<file path="src/rtl/ivl_uvm_ovl_delta_stim_pkg.sv">
// Shared types and helpers for the bounded-delta stimulus generator.
// Holds the run-control state encoding and the 16-bit Galois LFSR step function.
package ivl_uvm_ovl_delta_stim_pkg;

    typedef enum logic [1:0] {
        StIdle = 2'd0,
        StRun  = 2'd1,
        StDone = 2'd2
    } stim_state_e;

    localparam logic [15:0] LFSR_TAPS = 16'hB400;

    // Right-shifting Galois form: the bit shifted out folds the taps back in.
    function automatic logic [15:0] lfsr_next(input logic [15:0] cur);
        logic [15:0] nxt;
        nxt = cur >> 1;
        if (cur[0]) begin
            nxt = nxt ^ LFSR_TAPS;
        end
        return nxt;
    endfunction

endpackage

</file>
<file path="src/rtl/ivl_uvm_ovl_lfsr16.sv">
// 16-bit Galois LFSR that moves one state only when asked to.
// Reset is synchronous and active-high; SEED must be non-zero.
module ivl_uvm_ovl_lfsr16
    import ivl_uvm_ovl_delta_stim_pkg::*;
#(
    parameter logic [15:0] SEED = 16'hACE1
) (
    input  logic        clock,
    input  logic        reset,
    input  logic        advance,
    output logic [15:0] state
);

    logic [15:0] state_q;
    logic [15:0] state_d;

    // Next state: advance by one LFSR step or hold.
    always_comb begin
        state_d = state_q;
        if (advance) begin
            state_d = lfsr_next(state_q);
        end
    end

    // State register, reloaded with the seed on reset.
    always_ff @(posedge clock) begin
        if (reset) begin
            state_q <= SEED;
        end else begin
            state_q <= state_d;
        end
    end

    assign state = state_q;

endmodule

</file>
<file path="src/rtl/ivl_uvm_ovl_delta_stim_gen.sv">
// Bounded-delta stimulus generator: walks test_expr through a non-wrapping sequence whose
// non-zero steps all have magnitude in [MIN_DELTA, MAX_DELTA], step size and direction
// picked from an LFSR. Start/done handshake, enable/hold gating.
// Optional violation injection is compiled in with IVL_UVM_OVL_DELTA_STIM_VIOL_INJ_EN:
// it adds inj_viol/viol_flag and lets a step use MAX_DELTA+1.
module ivl_uvm_ovl_delta_stim_gen
    import ivl_uvm_ovl_delta_stim_pkg::*;
#(
    parameter int unsigned WIDTH      = 4,
    parameter int unsigned MIN_DELTA  = 2,
    parameter int unsigned MAX_DELTA  = 5,
    parameter int unsigned INIT_VALUE = 0,
    parameter logic [15:0] SEED       = 16'hACE1
) (
    input  logic             clock,
    input  logic             reset,
    input  logic             enable,
    input  logic             start,
    input  logic [15:0]      num_steps,
    input  logic             hold,
`ifdef IVL_UVM_OVL_DELTA_STIM_VIOL_INJ_EN
    input  logic             inj_viol,
    output logic             viol_flag,
`endif
    output logic [WIDTH-1:0] test_expr,
    output logic             valid,
    output logic [WIDTH:0]   delta,
    output logic             busy,
    output logic             done
);

    // ------------------------------------------------------------------
    // Parameter legality
    // ------------------------------------------------------------------
`ifdef IVL_UVM_OVL_DELTA_STIM_VIOL_INJ_EN
    localparam int unsigned MaxMag = MAX_DELTA + 1;
`else
    localparam int unsigned MaxMag = MAX_DELTA;
`endif
    localparam longint unsigned HalfSpan = 64'd1 << (WIDTH - 1);
    localparam longint unsigned FullMax  = (64'd1 << WIDTH) - 64'd1;
    localparam int unsigned     Range    = MAX_DELTA - MIN_DELTA + 1;
    localparam logic [WIDTH-1:0] InitVal = WIDTH'(INIT_VALUE);

    if (WIDTH < 1 || WIDTH > 31) begin : gen_bad_width
        $fatal(1, "WIDTH must be in 1..31");
    end
    if (MIN_DELTA < 1) begin : gen_bad_min
        $fatal(1, "MIN_DELTA must be at least 1");
    end
    if (MAX_DELTA < MIN_DELTA) begin : gen_bad_order
        $fatal(1, "MAX_DELTA must not be below MIN_DELTA");
    end
    // Largest step must fit in half the value span so one direction always fits.
    if (longint'(MaxMag) > HalfSpan) begin : gen_bad_max
        $fatal(1, "largest step magnitude exceeds 2**(WIDTH-1)");
    end
    if (SEED == 16'h0000) begin : gen_bad_seed
        $fatal(1, "SEED must be non-zero");
    end
    if (longint'(INIT_VALUE) > FullMax) begin : gen_bad_init
        $fatal(1, "INIT_VALUE does not fit in WIDTH bits");
    end

    // ------------------------------------------------------------------
    // Declarations
    // ------------------------------------------------------------------
    stim_state_e      state_q, state_d;
    logic [15:0]      cnt_q, cnt_d;
    logic [WIDTH-1:0] test_expr_q, test_expr_d;
    logic             valid_q, valid_d;
    logic [WIDTH:0]   delta_q, delta_d;

    logic [15:0]      lfsr_state;
    logic             step_fire;

    int unsigned      mag_int;
    logic [WIDTH:0]   mag;
    logic [WIDTH:0]   cur_ext;
    logic [WIDTH:0]   up_sum;
    logic [WIDTH:0]   dn_diff;
    logic             up_fits;
    logic             dn_fits;
    logic             go_up;
    logic [WIDTH:0]   step_val;
    logic [WIDTH:0]   step_delta;

    // Only the low byte and the top bit of the LFSR steer a step.
    logic             unused_lfsr_bits;
    assign unused_lfsr_bits = ^lfsr_state[14:8];

    // ------------------------------------------------------------------
    // Step selection
    // ------------------------------------------------------------------
    ivl_uvm_ovl_lfsr16 #(
        .SEED (SEED)
    ) u_lfsr (
        .clock   (clock),
        .reset   (reset),
        .advance (step_fire),
        .state   (lfsr_state)
    );

    // A step fires only in RUN with steps left, enabled and not held.
    assign step_fire = (state_q == StRun) && (cnt_q != 16'd0) && enable && !hold;

    // Magnitude, direction forcing and the resulting value, all in WIDTH+1 bits.
    always_comb begin
        mag_int = MIN_DELTA + (32'(lfsr_state[7:0]) % Range);
`ifdef IVL_UVM_OVL_DELTA_STIM_VIOL_INJ_EN
        if (inj_viol) begin
            mag_int = MAX_DELTA + 1;
        end
`endif
        mag     = (WIDTH + 1)'(mag_int);
        cur_ext = {1'b0, test_expr_q};
        up_sum  = cur_ext + mag;
        dn_diff = cur_ext - mag;
        // Carry/borrow out of the low WIDTH bits marks overflow/underflow.
        up_fits = !up_sum[WIDTH];
        dn_fits = !dn_diff[WIDTH];
        go_up   = lfsr_state[15] ? up_fits : !dn_fits;
        if (go_up) begin
            step_val   = up_sum;
            step_delta = mag;
        end else begin
            step_val   = dn_diff;
            step_delta = {(WIDTH + 1){1'b0}} - mag;
        end
    end

    // ------------------------------------------------------------------
    // Run control
    // ------------------------------------------------------------------
    // Next-state logic for IDLE -> RUN -> DONE -> IDLE and the step counter.
    always_comb begin
        state_d = state_q;
        cnt_d   = cnt_q;
        unique case (state_q)
            StIdle: begin
                if (start) begin
                    cnt_d   = num_steps;
                    state_d = (num_steps != 16'd0) ? StRun : StDone;
                end
            end
            StRun: begin
                // The cycle after the final step closes the run.
                if (cnt_q == 16'd0) begin
                    state_d = StDone;
                end else if (step_fire) begin
                    cnt_d = cnt_q - 16'd1;
                end
            end
            StDone: begin
                state_d = StIdle;
            end
            default: begin
                state_d = StIdle;
            end
        endcase
    end

    // Registered outputs: a new value and its delta appear together with valid.
    always_comb begin
        test_expr_d = test_expr_q;
        valid_d     = 1'b0;
        delta_d     = '0;
        if (step_fire) begin
            test_expr_d = step_val[WIDTH-1:0];
            valid_d     = 1'b1;
            delta_d     = step_delta;
        end
    end

    // State and output registers with synchronous reset; reset aborts any run.
    always_ff @(posedge clock) begin
        if (reset) begin
            state_q     <= StIdle;
            cnt_q       <= 16'd0;
            test_expr_q <= InitVal;
            valid_q     <= 1'b0;
            delta_q     <= '0;
        end else begin
            state_q     <= state_d;
            cnt_q       <= cnt_d;
            test_expr_q <= test_expr_d;
            valid_q     <= valid_d;
            delta_q     <= delta_d;
        end
    end

`ifdef IVL_UVM_OVL_DELTA_STIM_VIOL_INJ_EN
    logic viol_q;

    // Flags an injected oversize step alongside its valid pulse.
    always_ff @(posedge clock) begin
        if (reset) begin
            viol_q <= 1'b0;
        end else begin
            viol_q <= step_fire && inj_viol;
        end
    end

    assign viol_flag = viol_q;
`endif

    assign test_expr = test_expr_q;
    assign valid     = valid_q;
    assign delta     = delta_q;
    assign busy      = (state_q == StRun);
    assign done      = (state_q == StDone);

endmodule

</file>
<file path="config.mk">
export PLATFORM = asap7
export DESIGN_NAME = ivl_uvm_ovl_delta_stim_gen
export DESIGN_NICKNAME = d
export VERILOG_FILES = /design/src/rtl/ivl_uvm_ovl_delta_stim_pkg.sv /design/src/rtl/ivl_uvm_ovl_lfsr16.sv /design/src/rtl/ivl_uvm_ovl_delta_stim_gen.sv
export SDC_FILE = /design/constraint.sdc
export NUM_CORES = 1
export LEC_CHECK = 0
export ABC_AREA = 1
export BUFFER_PORTS_ARGS = -buffer_cell BUFx4_ASAP7_75t_R
export CORE_MARGIN = 1
export CORE_UTILIZATION = 32
export CORNER = BC
export CTS_BUF_LIST = BUFx8_ASAP7_75t_R BUFx16f_ASAP7_75t_R
export DETAILED_ROUTE_END_ITERATION = 10
export PLACE_DENSITY = 0.53
export SLEW_MARGIN = 20
export SYNTH_ARGS = -nofsm -noshare
export SYNTH_HDL_FRONTEND = slang
export SYNTH_SLANG_ARGS = --single-unit
</file>
<file path="constraint.sdc">
# times in ps, capacitances in fF
create_clock -name clock -period 340 [get_ports clock]
set_input_delay 85 -clock clock [delete_from_list [all_inputs] [get_ports clock]]
set_output_delay 85 -clock clock [all_outputs]
set_load 3 [all_outputs]
</file>
==> impl_metrics.yaml, run 1 <==
timing:
  final_max_slew_viol_count: 0
  rsz0062_at_grt: "no"
  fmax_mhz: 3580
  post-route-period-util_pct: 82.1
  finalHoldViolations: 0
  worstMarginPinSlew_ps: 82.3
  relSlewSlack_pct: 74.3
  report.final.setup_viol: 0
  fin_setup_tns_ps: 0
  skew_ps: 2.39
  final.min_clock_period_ps: 279
cells_and_area:
  postLayoutCoreUtil_pct: 37.7
  layout.cells.non_filler: 473
  seqCellArea_um2: 12.5
  final_common_cell: "NOR2x1"
  antennaDiodeCount: 0
  n_fill_cell: 671
  drive_above_1_share_pct: 20.6
  finish.net_count: 412
  syn_to_final_growth_pct: 15.2
  multi_input_area_um2: 26.8
  final_cell_mix: "NOR2x1 (55), NAND2x1 (49), INVx1 (46), DFFHQNx1 (43), BUFx4 (32)"
  final_area_um2: 49.2
clock_tree:
  clk_latency_ps: 38
  clkTransAtPathRegs_ps: 14
  clock_sinks: 43
  cts-resized-gates: 0
  postCtsSetupBuffers: 0
  holdBufCountCts: 0
  cts_tree: "done"
  clockBufferDepth: 2
  htreeDepth: 2
  cts_buffers: 5
  cts_root_buffer: "BUFx8"
run:
  max_cap_viol_count: 0
global_routing:
  busiest_layer: "M2"
  use_m3_pct: 10.8
  grt_use_total_pct: 5.63
  grt_pass1_vias: 2717
  grtUsagem2_pct: 13.3
  grtUsagem4_pct: 1.63
  grt_pass1_wl_mm: 1.31
  grt_max_degree: 22
  overflow: 0
logic_synthesis:
  avgSynthCellArea_um2: 0.119
  yosysSeqAreaShare_pct: 29.4
  synthSimpleGateAreaFrac_pct: 36.9
  synth_warnings: 1
  synth.distinct_cells: 29
  synth_flop_cell: "DFFHQNx1"
  synth_area_leader_cell: "DFFHQNx1"
  synth_comb_area_leader: "simple AND/OR/NAND/NOR gates"
  synth_top_area_share_pct: 29.4
  synth-adder-area-share_pct: 1.43
  netlist_instances: 359
  ys_ff_latch: 43
  netlist_top_cells_area: "DFFHQNx1 (29%), NOR2x1 (11%), NAND2x1 (10%)"
  synth_fp_nets: 383
  synth_compound_area_share_pct: 21.1
  syn_area_um2: 42.7
  synth_xor_area_share_pct: 3.38
  synthArstFlopShare_pct: 0
worst_setup_path:
  crit_path_end_kind: "flip-flop"
  cp_top_family: "simple AND/OR/NAND/NOR gates"
  crit_type: "reg -> reg"
  crit_slowest_cell: "DFFHQNx1"
  cpPeakStageDelay_ps: 53
  cp-start-kind: "flip-flop"
  worst-path-buf-inv: 2
  cp_data_required_time_ps: 376
  worstPathArrival_ps: 315
  worstPathCellList: "AND2x4, INVx1, NOR2x2, NAND2x2, INVx4, NAND2x2, NOR2x1"
  crit_fanout: 19
  cpMostUsedCell: "NAND2x2"
drt:
  via_per_inst: 5.93
  num_vias: 2804
  dr.pass1.iters: 3
  totalWireLength_um: 781
  drt_iter0_drc: 61
  antenna_left: 0
  routedWlPerCell_um: 1.65
  drc: 0
power_and_ir_drop:
  p_leak_nw: 29.5
  clkPwrFrac_pct: 26.9
  internal_power_w: 0.000450
  ir_worst_vdd_mv: 3.10
  seq_power_share_pct: 35.0
  p_switching_w: 0.000266
  swShare_pct: 37.1
  p_comb_share_pct: 38.2
  p_per_area_nw_per_um2: 14600
die:
  core_um2: 130
  die_w_um: 13.6
  start_util_pct: 32.7
  io_pins: 33
  die_area_um2: 184
  rows: 42
  die_y_um: 13.6
placement:
  port-buffer-count: 32
  dpl.cell_count: 465
  post-dp-hpwl_um: 599
  placed_area_um2: 47.6
  place_congestion: 0.524
status:
  status: "finished clean"
min_path:
  hold_class: "reg -> reg"
## cells in the mapped netlist (2+ instances only)
cell type,number
NOR2x1,55
NAND2x1,49
INVx1,46
DFFHQNx1,43
OAI21x1,30
AO21x1,28
AOI21x1,20
NAND3x1,12
AND3x1,10
AND2x2,9
XOR2x2,9
BUFx2,8
NAND2x2,6
OR4x1,6
NOR2x2,5
BUFx3,3
FAx1,3
AND4x1,2
AOI22x1,2
BUFx6f,2
NOR3x1,2
OR2x2,2
## path summary, 6_finish.rpt
kind / start / slack (ps) / endpoint / depth (start not counted)
setup / recovery: state_q[1] / 61 / delta[2] / 7
hold / removal: u_lfsr.state[12] / 37 / u_lfsr.state[12] / 1
setup reg to reg: state_q[1] / 61 / delta[2] / 7
hold reg to reg: u_lfsr.state[12] / 37 / u_lfsr.state[12] / 1
## state kept, by name, indices dropped and copies added, names as in the netlist
signal	count
state_q	2
delta	4
valid	1
cnt_q	16
u_lfsr.state	16
test_expr	4
## metrics by stage
step	setup WS, ps	hold slack [ps]	total power [W]
detailed placement	56.3	36.4	0.000531
CTS	61.8	37.1	0.000722
floorplan	86.7	34.6	0.000500
global route	48.1	38.7	0.000741
finish	60.8	37.3	0.000716
global placement	61.0	36.9	0.000531
## power by group through the flow
stage | registers [W] | clock network, W | logic (W)
2_1_floorplan | 0.000253 | 0 | 0.000247
3_3_place_gp | 0.000257 | 0 | 0.000274
4_1_cts | 0.000251 | 0.000197 | 0.000275
6_report | 0.000250 | 0.000192 | 0.000273
5_1_grt | 0.000252 | 0.000201 | 0.000288
3_5_place_dp | 0.000257 | 0 | 0.000274
## routing by layer
layer	wire, um	share of wire (%)
M7	0	0
M6	0	0
M5	25	3.2
M4	42	5.4
M3	369	47
M2	343	44
## worst reg2reg max path, stage delays in order, from the launching register on
cell and delay, ps:
DFFHQNx1 53, AND2x4 32, INVx1 45, NOR2x2 40, NAND2x2 49, INVx4 27, NAND2x2 21, NOR2x1 11
## cells by family (layout without fill, tap and decap cells)
family	after synthesis	count (layout)
buf+inv	62	92
compound gates	83	83
fa+ha+maj	3	3
xor+xnor	9	9
simple gates	159	159
flops	43	43
## layout make-up
type | instances | share of cell area, %
Clock inverter | 1 | 0.119
Clock buffer | 7 | 3.08
Multi-Input combinational cell | 254 | 54.5
Tap cell | 84 | 4.98
Sequential cell | 43 | 25.5
Inverter | 49 | 4.54
Timing Repair Buffer | 35 | 7.29
Power figures use the tool's default switching activity.
==> run 2: changes to the inputs <==
ABC_AREA = 0   (was 1)
PLACE_DENSITY = 0.56   (was 0.53)
clock period = 249 ps   (was 340 ps; I/O delays follow)
==> run 2 against run 1 <==
Compared with the run above:
- synthesized area fell by 15%
- first-iteration DRC count grew 20%
- sequential power up 29%
- clock power about the same
- routed wire length down 13%
- cell count is 18% lower
- sequential share of layout area grew 4.6 points
- critical path depth decreased by 3
- hold slack better by 8.6 ps
- die area shrank 13%
- largest cell class unchanged
- critical endpoint is now busy
- global-route usage decreased by 0.29 points
- register-to-register slack lost 43 ps
==> impl_metrics.yaml, run 2 <==
status:
  status: "finished clean"
timing:
  relSlewSlack_pct: 76.8
  final_max_slew_viol_count: 0
  worstMarginPinSlew_ps: 74.2
  postLayoutSetupSlackWorst_ps: 6.67
  fin_setup_tns_ps: 0
  fmax_mhz: 4130
  hold_slack_ps: 45.9
  report.final.setup_viol: 0
  finalHoldViolations: 0
  skew_ps: 2.46
  rsz0062_at_grt: "no"
  final.min_clock_period_ps: 242
  post-route-period-util_pct: 97.3
logic_synthesis:
  ys_ff_latch: 43
  netlist_top_cells_area: "DFFHQNx1 (35%), AO21x1 (6.5%), NAND2x1 (6.5%)"
  synth_top_area_share_pct: 34.7
  synth_area_leader_cell: "DFFHQNx1"
  syn_area_um2: 36.1
  synthArstFlopShare_pct: 0
  synth_warnings: 1
  synth_flop_cell: "DFFHQNx1"
  netlist_instances: 284
  yosys-top-cells-count: "DFFHQNx1 (43), AO21x1 (27), NAND2x1 (27), INVx1 (24), NOR2x1 (20)"
  synth.most_common_cell: "DFFHQNx1"
  yosysSeqAreaShare_pct: 34.7
  synth.distinct_cells: 35
  avgSynthCellArea_um2: 0.127
  synth_fp_nets: 308
drt:
  totalWireLength_um: 680
  num_vias: 2539
  drc: 0
  routedWlPerCell_um: 1.75
  via_per_inst: 6.53
  drt_iter0_drc: 73
  dr.pass1.iters: 2
  antenna_left: 0
cells_and_area:
  final_common_cell: "DFFHQNx1"
  multi_input_area_um2: 20.4
  finish.net_count: 334
  drive_above_1_share_pct: 28.6
  n_fill_cell: 567
  postLayoutCoreUtil_pct: 37.3
  final_cell_mix: "DFFHQNx1 (43), BUFx4 (32), NAND2x1 (27), AO21x1 (27), INVx1 (24)"
  syn_to_final_growth_pct: 15.3
  antennaDiodeCount: 0
  seqCellArea_um2: 12.5
die:
  die_y_um: 12.6
  die_w_um: 12.6
  die_area_um2: 159
  io_pins: 33
  core_um2: 111
  start_util_pct: 32.4
  rows: 39
placement:
  place_ws_ps: 14.5
  port-buffer-count: 32
  post-dp-hpwl_um: 486
  place_congestion: 0.520
power_and_ir_drop:
  ir_worst_vdd_mv: 4.79
  p_leak_nw: 25.9
  p_per_area_nw_per_um2: 18200
global_routing:
  use_m3_pct: 10.7
  overflow: 0
  grt_use_total_pct: 5.34
  grtUsagem4_pct: 1.73
  grt_pass1_wl_mm: 1.14
  grtUsagem2_pct: 12.2
  busiest_layer: "M2"
  grt_pass1_vias: 2481
  grt_max_degree: 32
worst_setup_path:
  cp-start-kind: "flip-flop"
  crit_path_end_kind: "output pin"
  ff2ff_path_depth: 5
  cp_data_required_time_ps: 187
  worstPathArrival_ps: 180
  crit_fanout: 12
  crit_type: "reg -> out"
clock_tree:
  clockBufferDepth: 2
  cts_tree: "done"
  cts_root_buffer: "BUFx8"
  clkTransAtPathRegs_ps: 14
  clk_latency_ps: 37
  htreeDepth: 2
  postCtsSetupBuffers: 0
  cts_buffers: 5
  clock_sinks: 43
min_path:
  whs_path_depth: 1
  hold_class: "reg -> reg"
run:
  max_cap_viol_count: 0
run 2: worst max-delay path, stage by stage (launching register included):
cell and delay, ps:
DFFHQNx1 50, INVx1 22, NAND2x1 20, INVx2 20
BUFx4 28
run 2: cell families after synthesis:
group	share of synthesized area [%]
buf+inv	8.69
fa+ha+maj	1.70
xor+xnor	1.78
compound gates	25.0
simple gates	28.1
flops	34.7
run 2: area by class of cell:
type	instances	share of cell area (%)
Multi-Input combinational cell	194	49.1
Timing Repair Buffer	42	10.2
Inverter	24	2.56
Tap cell	78	5.47
Clock buffer	5	2.10
Sequential cell	43	30.1
Clock inverter	3	0.456
run 2: what timing repair did:
item | CTS | global route
endpoints found under the setup margin | 1 | 0
gates resized for setup | 1 | 0
hold buffers | 0 | 0
run 2: final timing paths:
kind              slack, ps        end       start
setup / recovery          7       busy  state_q[0]
hold / removal           46  cnt_q[11]   cnt_q[11]
setup reg to reg         18   delta[2]    cnt_q[1]
hold reg to reg          46  cnt_q[11]   cnt_q[11]
run 2: power breakdown:
| part | switching (W) | internal, W | total, W |
|---|---|---|---|
| logic | 0.000127 | 0.000116 | 0.000244 |
| registers | 0.0000247 | 0.000298 | 0.000323 |
| clock network | 0.0000954 | 0.0000963 | 0.000192 |
run 2: metrics by stage:
stage | power [W] | instances | area (um^2)
detailed placement | 0.000575 | 381 | 40.5
global placement | 0.000575 | 381 | 40.5
global route | 0.000782 | 389 | 41.6
finish | 0.000758 | 389 | 41.6
CTS | 0.000762 | 389 | 41.6
floorplan | 0.000545 | 284 | 36.1
run 2: routing by layer:
metal	wire [um]	vias up
M6	0	0
M4	45	19
M7	0	-
M5	13	0
M3	333	94
M2	287	1378
M1	-	1048
==> run 3: changes to the inputs <==
PLACE_DENSITY = 0.54   (was 0.56)
clock period = 250 ps   (was 249 ps; I/O delays follow)
==> run 3 against run 2 <==
Compared with the run above:
- highest routed layer unchanged
- sequential share of layout area hardly changed
- worst setup slack better by 3.2 ps
- largest cell class unchanged
- clock power is 7% lower
- die area stayed put
- largest power group unchanged
- critical path type unchanged
- core utilization hardly changed
- non-clock buffer count is 2 higher
- sequential power hardly changed
- register-to-register slack hardly changed
- via count is 2.0% higher
- critical path depth stayed put
- total power is 1.8% lower
- clock skew is 0.67 ps lower
==> impl_metrics.yaml, run 3 (synthesis results as in run 2) <==
power_and_ir_drop:
  swShare_pct: 32.0
  p_comb_share_pct: 32.8
  p_switching_w: 0.000239
  seq_power_share_pct: 43.2
  clkPwrFrac_pct: 23.9
  ir_worst_vdd_mv: 4.26
  p_leak_nw: 26.1
  internal_power_w: 0.000506
  p_per_area_nw_per_um2: 17900
clock_tree:
  clk_latency_ps: 37
  postCtsSetupBuffers: 0
  cts_tree: "done"
  htreeDepth: 2
  clock_sinks: 43
  clkTransAtPathRegs_ps: 12
  clockBufferDepth: 2
  cts_buffers: 5
  cts_root_buffer: "BUFx8"
drt:
  num_vias: 2589
  antenna_left: 0
  via_per_inst: 6.66
  drt_iter0_drc: 38
  routedWlPerCell_um: 1.78
  totalWireLength_um: 692
  drc: 0
  dr.pass1.iters: 4
worst_setup_path:
  worstPathCellList: "INVx1, NAND2x1, INVx2, BUFx4"
  ff2ff_path_depth: 6
  ff2ff_setup_slack_ps: 19
  worstPathArrival_ps: 178
  reg2reg_from: "cnt_q[9]"
  worstSetupEndpoint: "busy"
  crit_path_end_kind: "output pin"
  crit_slowest_cell: "DFFHQNx1"
  cpPeakStageDelay_ps: 49
  cp_data_required_time_ps: 188
  crit_fanout: 12
  crit_type: "reg -> out"
  startpoint: "state_q[0]"
  worstReg2RegEnd: "test_expr[3]"
  cp-start-kind: "flip-flop"
placement:
  place_congestion: 0.516
  post-dp-hpwl_um: 493
  placed_area_um2: 40.7
  port-buffer-count: 32
die:
  die_y_um: 12.6
  start_util_pct: 32.4
  die_area_um2: 159
  core_um2: 111
  rows: 39
  io_pins: 33
  die_w_um: 12.6
timing:
  final_max_slew_viol_count: 0
  report.final.setup_viol: 0
  finalHoldViolations: 0
  relSlewSlack_pct: 77.0
  final.min_clock_period_ps: 240
  fmax_mhz: 4160
  rsz0062_at_grt: "no"
  skew_ps: 1.79
  worstMarginPinSlew_ps: 73.5
  post-route-period-util_pct: 96.0
  fin_setup_tns_ps: 0
global_routing:
  grt_use_total_pct: 5.48
  overflow: 0
  grt_pass1_wl_mm: 1.15
  grt_max_degree: 32
  grt_pass1_vias: 2471
min_path:
  hold_class: "reg -> reg"
cells_and_area:
  final_cell_mix: "DFFHQNx1 (43), BUFx4 (32), NAND2x1 (27), AO21x1 (27), INVx1 (24)"
  final_common_cell: "DFFHQNx1"
  final_area_um2: 41.6
  drive_above_1_share_pct: 28.6
  finish.net_count: 336
  antennaDiodeCount: 0
  syn_to_final_growth_pct: 15.4
status:
  status: "finished clean"
run:
  max_cap_viol_count: 0
## run 3: critical path: cells and delay by family, from the launching register on
family        cells  cell delay [ps]
simple gates      1               19
buf+inv           3               70
flops             1               49
## run 3: final cells by class
type	instances	area, um^2
clock buffer	5	0.875
clock inverter	1	0.0437
fill	547	69.8
inverter	24	1.06
multi-input combinational	194	20.4
sequential	43	12.5
tap	78	2.27
timing repair buffer	44	4.43
## run 3: metrics by stage
stage | worst slack [ps] | utilization, % | instances | hold WS (ps) | power [W]
finish | 9.90 | 37.4 | 389 | 46.8 | 0.000745
global route | 2.09 | 37.4 | 389 | 48.3 | 0.000769
CTS | 9.06 | 37.4 | 389 | 47.3 | 0.000749
global placement | 15.5 | 36.5 | 383 | 46.2 | 0.000574
detailed placement | 15.7 | 36.5 | 383 | 46.6 | 0.000575
floorplan | 26.2 | - | 284 | 43.5 | 0.000543
## run 3: power by group through the flow
stage                     Combinational [W]  Sequential (W)  Clock, W
after floorplan                    0.000214        0.000329         0
after global placement             0.000244        0.000330         0
after detailed placement           0.000245        0.000330         0
after CTS                          0.000245        0.000322  0.000181
after global routing               0.000256        0.000323  0.000189
final                              0.000245        0.000322  0.000178
## run 3: repair_timing
action | 4_1_cts | 5_1_grt
endpoints found under the hold margin | 0 | 0
gates resized for setup | 1 | 0
hold buffers | 0 | 0
endpoints found under the setup margin | 1 | 0
## run 3: routing by layer
metal,track usage [%],wire [um]
M2,12.2,282
M3,11.0,343
M4,2.07,52
M5,1.40,14
M6,0,0
M7,0,0
## run 3: how the worst min path moves through the flow
stage	start	endpoint	cells after the start
6_report	cnt_q[11]	cnt_q[11]	1
5_1_grt	cnt_q[11]	cnt_q[11]	1
4_1_cts	cnt_q[11]	cnt_q[11]	1
3_5_place_dp	cnt_q[11]	cnt_q[11]	1
3_3_place_gp	cnt_q[11]	cnt_q[11]	1
2_1_floorplan	cnt_q[11]	cnt_q[11]	1
